### src/rtl/hazard_scheduler.sv
`default_nettype none
// ============================================================================
// Module      : hazard_scheduler
// Description : Stall/forward controller for a 5-stage MIPS pipeline.
//               Tracks the destination register and remaining Tnew of the
//               instructions in E, M and W. Compares them with the D-stage
//               Tuse decode to produce the pipeline stall and all
//               forwarding-mux selects. Also times the mult/div busy window
//               and stalls HI/LO consumers until it ends.
// Ports       : clk          rising-edge clock
//               reset        asynchronous active-low reset
//               d_a1/d_a2    D-stage rs/rt indices
//               d_tuse_rs/rt cycles until D needs rs/rt (3 = unused)
//               d_wa/d_tnew  D-stage destination and cycles to result
//               d_md_use     D instruction touches the mult/div unit
//               e_md_start   E instruction starts mult/div this cycle
//               e_md_is_div  1 = div start, 0 = mult start
//               stall        hold F/D, bubble into E
//               fwd_*        forwarding-mux selects for D, E and M
//               md_busy      mult/div unit still computing
// Revision    : 1.0 - initial release
// ============================================================================
module hazard_scheduler #(
  parameter int MULT_CYCLES = 5,
  parameter int DIV_CYCLES  = 10
) (
  input  logic       clk,
  input  logic       reset,
  input  logic [4:0] d_a1,
  input  logic [4:0] d_a2,
  input  logic [1:0] d_tuse_rs,
  input  logic [1:0] d_tuse_rt,
  input  logic [4:0] d_wa,
  input  logic [1:0] d_tnew,
  input  logic       d_md_use,
  input  logic       e_md_start,
  input  logic       e_md_is_div,
  output logic       stall,
  output logic [1:0] fwd_rs_d,
  output logic [1:0] fwd_rt_d,
  output logic [1:0] fwd_rs_e,
  output logic [1:0] fwd_rt_e,
  output logic       fwd_rt_m,
  output logic       md_busy
);

  localparam int MD_MAX = (DIV_CYCLES > MULT_CYCLES) ? DIV_CYCLES : MULT_CYCLES;
  localparam int CNT_W  = $clog2(MD_MAX + 1);

  // In-flight scoreboard; tnew is relative to the stage holding the entry.
  logic [4:0]       e_wa, e_rs, e_rt;
  logic [1:0]       e_tnew;
  logic [4:0]       m_wa, m_rt;
  logic [1:0]       m_tnew;
  logic [4:0]       w_wa;
  logic [CNT_W-1:0] md_count;

  logic rs_stall, rt_stall, md_stall;

  // Register 0 is hard-wired, so it never matches a producer.
  function automatic logic hit(input logic [4:0] r, input logic [4:0] wa);
    return (r != 5'd0) && (wa == r);
  endfunction

  function automatic logic [1:0] sat_dec(input logic [1:0] t);
    return (t == 2'd0) ? 2'd0 : t - 2'd1;
  endfunction

  function automatic logic op_stall(input logic [4:0] r, input logic [1:0] tuse,
                                    input logic [4:0] ew, input logic [1:0] et,
                                    input logic [4:0] mw, input logic [1:0] mt);
    return (tuse != 2'd3) &&
           ((hit(r, ew) && (et > tuse)) || (hit(r, mw) && (mt > tuse)));
  endfunction

  // A producer that matches but is not ready is skipped, so an older ready
  // stage may still supply the value; the stall covers the stale case.
  function automatic logic [1:0] d_sel(input logic [4:0] r,
                                       input logic [4:0] ew, input logic [1:0] et,
                                       input logic [4:0] mw, input logic [1:0] mt,
                                       input logic [4:0] ww);
    if (hit(r, ew) && (et == 2'd0))      return 2'd3;
    else if (hit(r, mw) && (mt == 2'd0)) return 2'd2;
    else if (hit(r, ww))                 return 2'd1;
    else                                 return 2'd0;
  endfunction

  function automatic logic [1:0] e_sel(input logic [4:0] r,
                                       input logic [4:0] mw, input logic [1:0] mt,
                                       input logic [4:0] ww);
    if (hit(r, mw) && (mt == 2'd0)) return 2'd2;
    else if (hit(r, ww))            return 2'd1;
    else                            return 2'd0;
  endfunction

  assign md_busy  = (md_count != '0);
  assign rs_stall = op_stall(d_a1, d_tuse_rs, e_wa, e_tnew, m_wa, m_tnew);
  assign rt_stall = op_stall(d_a2, d_tuse_rt, e_wa, e_tnew, m_wa, m_tnew);
  // A start in E this cycle is not yet reflected in the counter.
  assign md_stall = d_md_use && (md_busy || e_md_start);
  assign stall    = rs_stall | rt_stall | md_stall;

  assign fwd_rs_d = d_sel(d_a1, e_wa, e_tnew, m_wa, m_tnew, w_wa);
  assign fwd_rt_d = d_sel(d_a2, e_wa, e_tnew, m_wa, m_tnew, w_wa);
  assign fwd_rs_e = e_sel(e_rs, m_wa, m_tnew, w_wa);
  assign fwd_rt_e = e_sel(e_rt, m_wa, m_tnew, w_wa);
  assign fwd_rt_m = hit(m_rt, w_wa);

  always_ff @(posedge clk or negedge reset) begin
    if (!reset) begin
      e_wa     <= 5'd0;
      e_tnew   <= 2'd0;
      e_rs     <= 5'd0;
      e_rt     <= 5'd0;
      m_wa     <= 5'd0;
      m_tnew   <= 2'd0;
      m_rt     <= 5'd0;
      w_wa     <= 5'd0;
      md_count <= '0;
    end else begin
      if (stall) begin
        e_wa   <= 5'd0;
        e_tnew <= 2'd0;
        e_rs   <= 5'd0;
        e_rt   <= 5'd0;
      end else begin
        e_wa   <= d_wa;
        e_tnew <= sat_dec(d_tnew);
        e_rs   <= d_a1;
        e_rt   <= d_a2;
      end
      // M and W keep draining during a stall.
      m_wa   <= e_wa;
      m_tnew <= sat_dec(e_tnew);
      m_rt   <= e_rt;
      w_wa   <= m_wa;
      if (e_md_start && (md_count == '0))
        md_count <= e_md_is_div ? CNT_W'(DIV_CYCLES) : CNT_W'(MULT_CYCLES);
      else if (md_count != '0)
        md_count <= md_count - 1'b1;
    end
  end

endmodule
`default_nettype wire

### config.mk
export PLATFORM = asap7
export DESIGN_NAME = hazard_scheduler
export DESIGN_NICKNAME = d
export VERILOG_FILES = /design/src/rtl/hazard_scheduler.sv
export SDC_FILE = /design/constraint.sdc
export NUM_CORES = 1
export LEC_CHECK = 0
export ABC_AREA = 0
export CORE_MARGIN = 1.2
export CORE_UTILIZATION = 40
export CORNER = BC
export CTS_BUF_LIST = BUFx4_ASAP7_75t_R BUFx8_ASAP7_75t_R
export DETAILED_ROUTE_END_ITERATION = 10
export DONT_BUFFER_PORTS = 1
export HOLD_SLACK_MARGIN = 8.0
export PLACE_DENSITY = 0.6
export RECOVER_POWER = 50
export SYNTH_ARGS = -nofsm -noshare
export SYNTH_HDL_FRONTEND = slang
export SYNTH_SLANG_ARGS = --single-unit
### constraint.sdc
# times in ps, capacitances in fF
create_clock -name clk -period 207 [get_ports clk]
set_clock_uncertainty 10 [all_clocks]
set_input_delay 41.4 -clock clk [delete_from_list [all_inputs] [get_ports clk]]
set_output_delay 41.4 -clock clk [all_outputs]
set_load 10 [all_outputs]
After elaboration in Yosys (flattened, before gate mapping)
Index checks and enable logic that the tools add are counted.

operators by class
  $add $sub $neg = 3
  order comparisons = 4
  equality and inequality tests = 13
  mux-type cells = 19
  bitwise operators = 2
  reductions and logical operators = 39

operators by type and width
  kind                                              count
  equality test 5 bit                               11
  logical AND 1 bit                                 25
  nonzero test 5 bit                                5
  2-to-1 mux 2 bit                                  9
  2-to-1 mux 5 bit                                  3
  2-to-1 mux 4 bit                                  3
  > comparator 2 bit                                4
  logical NOT 2 bit                                 3
  logical NOT 4 bit                                 1
  2-to-1 mux 1 bit                                  4
  inequality test 2 bit, second input constant      2
  nonzero test 4 bit                                1
  subtractor 2 x 1 -> 2 bit, second input constant  2
  subtractor 4 x 1 -> 4 bit, second input constant  1
  logical OR 1 bit                                  3
  OR 1 bit                                          2
  nonzero test 2 bit                                1

word-level totals
  register bits = 38

Logic depth before layout (Yosys ltp)
Gate-level depths: netlist of the first run.

  depth in word-level cells = 8
  depth in mapped cells = 7
  depth with buffers taken out = 6

Least setup slack after synthesis of the first run
No wires, ideal clock.

  path type = reg2out
  start point = register md_count[0]
  end point = output port stall
  arrival time = 221.7 ps
  setup slack = -66.1 ps
  stages on the path, launching flop included = 8
  cell sequence = DFFASRHQNx1 -> AND3x4 -> AND2x4 -> INVx1 -> OAI21x1 -> AND5x2 -> BUFx12f -> INVx1

between the ends
  longest elaborated chain between the ends = 4

ends and longest elaborated chain
  item                    RTL line  RTL
  start, declared         56        logic [CNT_W-1:0] md_count;
  start signal, assigned  138       md_count <= e_md_is_div ? CNT_W'(DIV_CYCLES) : CNT_W'(MULT_CYCLES);
  start signal, assigned  140       md_count <= md_count - 1'b1;
  nonzero test 4 bit      96        assign md_busy = (md_count != '0);
  net md_busy             44        output logic md_busy
  logical OR 1 bit        100       assign md_stall = d_md_use && (md_busy || e_md_start);
  logical AND 1 bit       100
  OR 1 bit                101       assign stall = rs_stall | rt_stall | md_stall;
  end, declared           38        output logic stall,

The timed path passes the listed nets, and every way through them passes these cells.

Worst setup path in the final report of the first run
  start point = register m_wa[3]
  end point = output port fwd_rs_d[0]

between the ends
  longest elaborated chain between the ends = 5

ends and longest elaborated chain
  item                    RTL line  RTL
  start, declared         53        logic [4:0] m_wa, m_rt;
  start signal, assigned  133       m_wa <= e_wa;
  equality test 5 bit     62        return (r != 5'd0) && (wa == r);
  logical AND 1 bit       62
  logical AND 1 bit       83        else if (hit(r, mw) && (mt == 2'd0)) return 2'd2;
  2-to-1 mux 2 bit        83
  2-to-1 mux 2 bit        82        if (hit(r, ew) && (et == 2'd0)) return 2'd3;
  end, declared           39        output logic [1:0] fwd_rs_d,

Every way passes these cells.

==> flow_summary_export.csv, run 1 <==
group,metric,value,unit
outcome,outcome,"finished with violations",
outcome,failed_checks,"setup timing",
yosys,synth_seq_cells,38,
yosys,synth_cells,214,
die,coreArea,82.3,um2
worst_setup_path,crit_top_cell,"AND3x1",
yosys,synth_warnings,1,
power,power_leakage,28.5,nW
final_layout,diodes,0,
worst_setup_path,worstSetupPathType,"flip-flop to output pin",
sta,grt_setup_unrepaired,"true",
worst_setup_path,path_buf_inv,1,
drt,drc,0,
final_layout,final_util,56.4,%
sta,worst_slack,-54.2,ps
yosys,synth-simple-area-share,21.3,%
final_layout,fin_cells,400,
worst_setup_path,critPathMaxStageDelay,56,ps
power,ir_drop,0.00519,V
die,die_x,11.7,um
sta,finalHoldViolations,0,
clock_tree,clockBufferDepth,2,
yosys,yosys.area_share.adder,0,%
drt,wire_per_inst,1.79,um
power,pwr-share-comb,52.5,%
global_route,grt-ovfl-total,0,
global_route,m2_usage,13.1,%
drt,wl_m3,382,um
clock_tree,path_clk_slew,17,ps
sta,fin_crit_sh,126,%
drt,drt_wl_total,717,um
drt,vias,2265,
sta,holdWs,9.76,ps
drt,first_pass_iters,3,
drt,wl_m2,250,um
global_route,grt_pass1_wl,1130,um
drt,route.m4.wl,55,um
global_route,gr-usage-all-layers,6.61,%
yosys,synthFlopType,"DFFASRHQNx1",
clock_tree,cts_tree,"built",
power,power_frac_seq,30.4,%
power,finalPower,0.00103,W
sta,slew_violations,0,
die,ios,37,
clock_tree,clock_sinks,38,
worst_setup_path,cpMaxStageDelayCell,"DFFASRHQNx1",
die,initial_core_util,42.0,%
power,power_density,22100,nW/um2
worst_setup_path,path_delay_family,"flip-flops",
clock_tree,clock_latency,42,ps
sta,slew_headroom,61.4,%
worst_setup_path,crit_chain,"XOR2x2 -> AND3x1 -> AND3x1 -> INVx1 -> AO21x2",
sta,tightest_slew,124,ps
placed_design,dp.final_hpwl,504,um
placed_design,pre_cts_ws,-13.7,ps
placed_design,portBuffers,0,
job,max-cap-violations,0,
die,dieArea,137,um2
final_layout,nets,360,
die,rows,33,
placed_design,dp.cells,341,
clock_tree,clock-root-buffer,"BUFx4",
yosys,ys_async_sr_fraction,100,%
placed_design,place.gp.congestion,0.543,
drt,via_per_inst,5.66,
yosys,synth_comb_area_leader,"XOR/XNOR gates",
yosys,synth_top_area_share,41.7,%
final_layout,drive_gt1_share,55.4,%
global_route,first_global_vias,2277,
worst_setup_path,worst_ep_required_time,156,ps
sta,fmax,3.83,GHz
power,intPower,0.000676,W
worst_setup_path,crit_path_max_fanout,4,
power,clockPowerShare,17.0,%
global_route,m4_usage,2.17,%
sta,period_minus_slack,261,ps
power,switchingPower,0.000352,W
yosys,yosysTopAreaCell,"DFFASRHQNx1",
worst_setup_path,endpoint_kind,"output pin",
yosys,ys_top_cells_by_area,"DFFASRHQNx1 (42%), XOR2x2 (15%), XNOR2x2 (9.3%)",
clock_tree,numCtsBuffers,5,
die,die_y,11.7,um
yosys,syn_area,34.6,um2
global_route,grt_start_max_net_pins,39,
yosys,synthXorXnorAreaFrac,24.6,%
sta,setup_viol,27,
global_route,top_usage_layer,"M3",
global_route,grtUsagem3,14.8,%
yosys,netlist_top_cells_count,"DFFASRHQNx1 (38), XOR2x2 (33), INVx1 (28)",
yosys,syn-mean-instance-area,0.162,um2
drt,first_iter_violations,31,
yosys,ys_types,26,
worst_setup_path,cp.arrival,210,ps
final_layout,area_delta_synth_final,34.3,%
yosys,yosysSeqAreaShare,41.7,%
yosys,synth-compound-area-share,6.96,%
min_path,hold_class,"primary input to flip-flop",
worst_setup_path,setup.worst_path.start_class,"flip-flop",
power,switching_share,34.3,%
yosys,yosysMostFrequentCell,"DFFASRHQNx1",
clock_tree,ctsHtreeMaxLevel,2,
drt,final_antenna_net_count,0,
[layer usage]
layer,vias up,share of wire [%]
M4,26,7.7
M6,0,0
M5,0,4.0
M7,-,0
M3,97,53
M1,899,-
M2,1243,35
[power by group through the flow]
stage          clock network [W]  logic, W  registers, W
6_report                0.000175  0.000540      0.000313
5_1_grt                 0.000185  0.000558      0.000316
4_1_cts                 0.000176  0.000503      0.000313
3_5_place_dp                   0  0.000441      0.000321
3_3_place_gp                   0  0.000439      0.000321
2_1_floorplan                  0  0.000365      0.000320
[through the flow]
step	area [um2]	TNS [ps]
3_3_place_gp	40.5	-264
3_5_place_dp	40.5	-255
4_1_cts	45.5	-861
2_1_floorplan	36.5	-44.9
6_report	46.4	-747
5_1_grt	46.4	-893
[cells in the final DEF (no fill, tap or decap), types with 3 or more instances in the layout]
cell and instances:
OR5x1 3, DFFASRHQNx1 38, AND3x1 11, AND2x4 12, BUFx6f 6, NAND3x1 4, BUFx3 35, BUFx4 5
OAI21x1 11, OA21x2 3, TIEHIx1 38, AND4x2 5, INVx1 24, XNOR2x2 20, AND3x4 3, AO21x2 3
OR3x1 3, BUFx2 39, XOR2x2 33, AND2x2 8, AND4x1 9
[cell families (layout without fill, tap and decap cells)]
| group | count (synthesis) | in the layout |
|---|---|---|
| other | 1 | 38 |
| AO/OA/AOI/OAI | 22 | 22 |
| XOR/XNOR | 53 | 53 |
| flip-flops | 38 | 38 |
| AND/OR/NAND/NOR | 66 | 66 |
| buffers and inverters | 34 | 117 |
[sequential cells by signal (all words and copies together), names as in the netlist]
signal,cells
e_wa,5
w_wa,5
md_count,4
m_tnew,2
e_rt,5
e_tnew,2
m_rt,5
m_wa,5
e_rs,5
[area by class of cell]
| class | instances | area (um2) |
|---|---|---|
| Clock inverter | 1 | 0.0729 |
| Tap cell | 66 | 1.92 |
| Multi-Input combinational cell | 141 | 19.0 |
| Timing Repair Buffer | 82 | 7.30 |
| Clock buffer | 6 | 0.685 |
| Inverter | 28 | 1.40 |
| Fill cell | 417 | 35.9 |
| Tie cell | 38 | 1.66 |
| Sequential cell | 38 | 14.4 |
[repair_timing]
item | 4_1_cts | 5_1_grt
resized for setup | 14 | 8
pin swaps | 22 | 15
hold buffers | 39 | 0
setup endpoints to repair | 28 | 28
hold endpoints to repair | 59 | 0
setup buffers | 7 | 6
cloned | 1 | 0
[path summary, 6_finish.rpt]
path	from	to	slack, ps	cells past startpoint
min in group asynchronous	reset	w_wa[0]	10	1
max in group asynchronous	reset	m_tnew[1]	152	1
worst max register to register	m_wa[0]	e_tnew[0]	-19	7
worst max-delay path	m_wa[3]	fwd_rs_d[0]	-54	5
worst min register to register	e_wa[3]	m_wa[3]	32	1
worst min-delay path	d_tnew[1]	e_tnew[0]	10	3
[worst min-delay path, delay by kind of cell]
family	cells	cell delay, ps
and+or+nand+nor	1	10
buffers and inverters	2	23
(Power assumes the default switching activity.)
==> run 2, diff against run 1 <==
--- a/config.mk
+++ b/config.mk
@@ -9,7 +9,7 @@
 export CORE_MARGIN = 1.2
 export CORE_UTILIZATION = 40
 export CORNER = BC
-export CTS_BUF_LIST = BUFx4_ASAP7_75t_R BUFx8_ASAP7_75t_R
+export CTS_BUF_LIST = BUFx8_ASAP7_75t_R
 export DETAILED_ROUTE_END_ITERATION = 10
 export DONT_BUFFER_PORTS = 1
 export HOLD_SLACK_MARGIN = 8.0
@@ -18,3 +18,4 @@
 export SYNTH_ARGS = -nofsm -noshare
 export SYNTH_HDL_FRONTEND = slang
 export SYNTH_SLANG_ARGS = --single-unit
+export TNS_END_PERCENT = 5
==> run 2 against run 1 <==
  * The run still ends with setup timing unresolved
  * Worst hold slack worse by 0.60 ps
  * Wire length shrank 2.9%
  * Total power down 0.84%
  * Non-clock buffer count decreased by 11
  * Flip-flop and latch count unchanged
  * Via count did not move
  * Register-to-register slack gained 7 ps
  * Highest routed layer unchanged
==> flow_summary_export.csv, run 2 (synthesized netlist as in run 1, its figures left out) <==
group,metric,value,unit
outcome,outcome,"finished with violations",
outcome,failed_checks,"setup timing",
clock_tree,clock-root-buffer,"BUFx8",
final_layout,n_fill_cell,381,
drt,final_antenna_net_count,0,
die,die_y,11.7,um
drt,wire_per_inst,1.78,um
clock_tree,clockBufferDepth,2,
power,power_frac_seq,31.2,%
worst_setup_path,worstSetupPathType,"flip-flop to output pin",
power,ir_drop,0.00489,V
clock_tree,numCtsBuffers,5,
worst_setup_path,worst_ep_required_time,156,ps
final_layout,final_cell_mix,"DFFASRHQNx1 (38), TIEHIx1 (38), BUFx2 (35), XOR2x2 (33), BUFx3 (28)",
power,switching_share,33.3,%
worst_setup_path,cp.arrival,207,ps
power,power_leakage,27.3,nW
sta,slew_headroom,61.5,%
drt,via_per_inst,5.81,
die,dieArea,137,um2
sta,slew_violations,0,
power,intPower,0.000680,W
power,power_density,22600,nW/um2
clock_tree,cts_setup_buffers,0,
sta,period_minus_slack,259,ps
sta,worst_slack,-51.8,ps
job,max-cap-violations,0,
sta,fmax,3.86,GHz
placed_design,dp.cells,347,
drt,wl_m2,224,um
worst_setup_path,crit_top_cell,"AND3x1",
die,coreArea,82.3,um2
drt,drt_wl_total,696,um
drt,first_iter_violations,35,
final_layout,nets,349,
clock_tree,cts_tree,"built",
worst_setup_path,cpMaxStageDelayCell,"DFFASRHQNx1",
sta,fin_crit_sh,125,%
sta,tightest_slew,123,ps
power,switchingPower,0.000340,W
final_layout,final_util,54.8,%
sta,grt_setup_unrepaired,"true",
clock_tree,clock_sinks,38,
power,pwr-share-comb,46.5,%
placed_design,place.gp.congestion,0.564,
clock_tree,ctsHtreeMaxLevel,2,
drt,drc,0,
placed_design,portBuffers,0,
global_route,grt_pass1_wl,1130,um
worst_setup_path,r2r_setup_slack,-12,ps
placed_design,dp.final_hpwl,554,um
worst_setup_path,setup.worst_path.start_class,"flip-flop",
worst_setup_path,critPathMaxStageDelay,56,ps
final_layout,drive_gt1_share,50.9,%
worst_setup_path,crit_chain,"XOR2x2 -> AND3x1 -> AND3x1 -> INVx1 -> AO21x1 -> BUFx6f",
die,ios,37,
drt,first_pass_iters,3,
placed_design,pre_cts_ws,-14.5,ps
power,finalPower,0.00102,W
worst_setup_path,endpoint_kind,"output pin",
die,rows,33,
global_route,gr-usage-all-layers,6.62,%
die,die_x,11.7,um
drt,vias,2265,
sta,setup_viol,27,
clock_tree,path_clk_slew,12,ps
sta,finalHoldViolations,0,
power,clockPowerShare,22.3,%
drt,route.m4.wl,61,um
die,initial_core_util,42.0,%
final_layout,fin_cells,390,
global_route,first_global_vias,2308,
drt,wl_m3,381,um
global_route,grt_start_max_net_pins,39,
min_path,hold_class,"primary input to flip-flop",
global_route,grt-ovfl-total,0,
clock_tree,clock_latency,37,ps
worst_setup_path,crit_path_max_fanout,4,
final_layout,area_delta_synth_final,30.5,%
final_layout,diodes,0,
-- run 2: cell types whose count changed in the layout (fill, tap and decap cells not counted), moves of 3 or more --
cell    before  now
INVx1       24   27
BUFx2       39   35
AO21x2       3    0
BUFx8        1    6
BUFx4        5    0
BUFx3       35   28
AO21x1       2    5
-- run 2: power by group through the flow --
stage,Clock [W],Combinational (W),Sequential [W]
after global routing,0.000239,0.000491,0.000322
after global placement,0,0.000444,0.000323
after floorplan,0,0.000364,0.000321
final,0.000227,0.000474,0.000318
after CTS,0.000230,0.000470,0.000319
after detailed placement,0,0.000447,0.000324
-- run 2: per-stage QoR --
step | setup TNS [ps] | instance area (um2) | hold WS [ps]
2_1_floorplan | -86.5 | 36.4 | 14.5
3_3_place_gp | -216 | 41.2 | 15.5
3_5_place_dp | -245 | 41.2 | 15.4
4_1_cts | -542 | 44.8 | 8.52
5_1_grt | -701 | 45.1 | 8.26
6_report | -574 | 45.1 | 9.16
-- run 2: layer usage --
metal  part of all wire (%)  track usage [%]  vias to the layer above
M7                        0                0                        -
M6                        0                0                        0
M5                      4.0             2.02                        0
M4                      8.8             2.52                       28
M3                       55             15.3                      116
M2                       32             12.1                     1243
M1                        -                -                      878
-- run 2: what timing repair did --
action | in CTS | in global routing
pin swaps | 16 | 4
endpoints found under the setup margin | 27 | 28
hold buffers | 33 | 2
gates resized for setup | 1 | 2
endpoints found under the hold margin | 59 | 2
-- run 2: final timing paths --
| kind | startpoint | endpoint | depth (start not counted) |
|---|---|---|---|
| setup / recovery | m_wa[1] | fwd_rs_d[0] | 6 |
| hold / removal | d_a1[3] | e_rs[3] | 2 |
| setup reg to reg | m_wa[2] | e_tnew[1] | 6 |
| hold reg to reg | e_rt[0] | m_rt[0] | 1 |
| max in group asynchronous | reset | e_rs[2] | 1 |
| min in group asynchronous | reset | e_rt[3] | 1 |
-- run 2: area by class of cell --
cell class | count | area (um2) | share of cell area (%)
sequential | 38 | 14.4 | 31.9
tie | 38 | 1.66 | 3.68
timing repair buffer | 71 | 6.14 | 13.6
clock buffer | 6 | 1.05 | 2.33
tap | 66 | 1.92 | 4.27
multi-input combinational | 141 | 18.5 | 40.9
inverter | 28 | 1.37 | 3.04
clock inverter | 2 | 0.102 | 0.226
-- run 2: worst max-delay path, delay by kind of cell, from the launching register on --
family | cells | cell delay [ps]
DFF | 1 | 56
and+or+nand+nor | 2 | 43
xor gates and xnor gates | 1 | 30
buffers and inverters | 2 | 23
AOI/OAI and AO/OA | 1 | 16
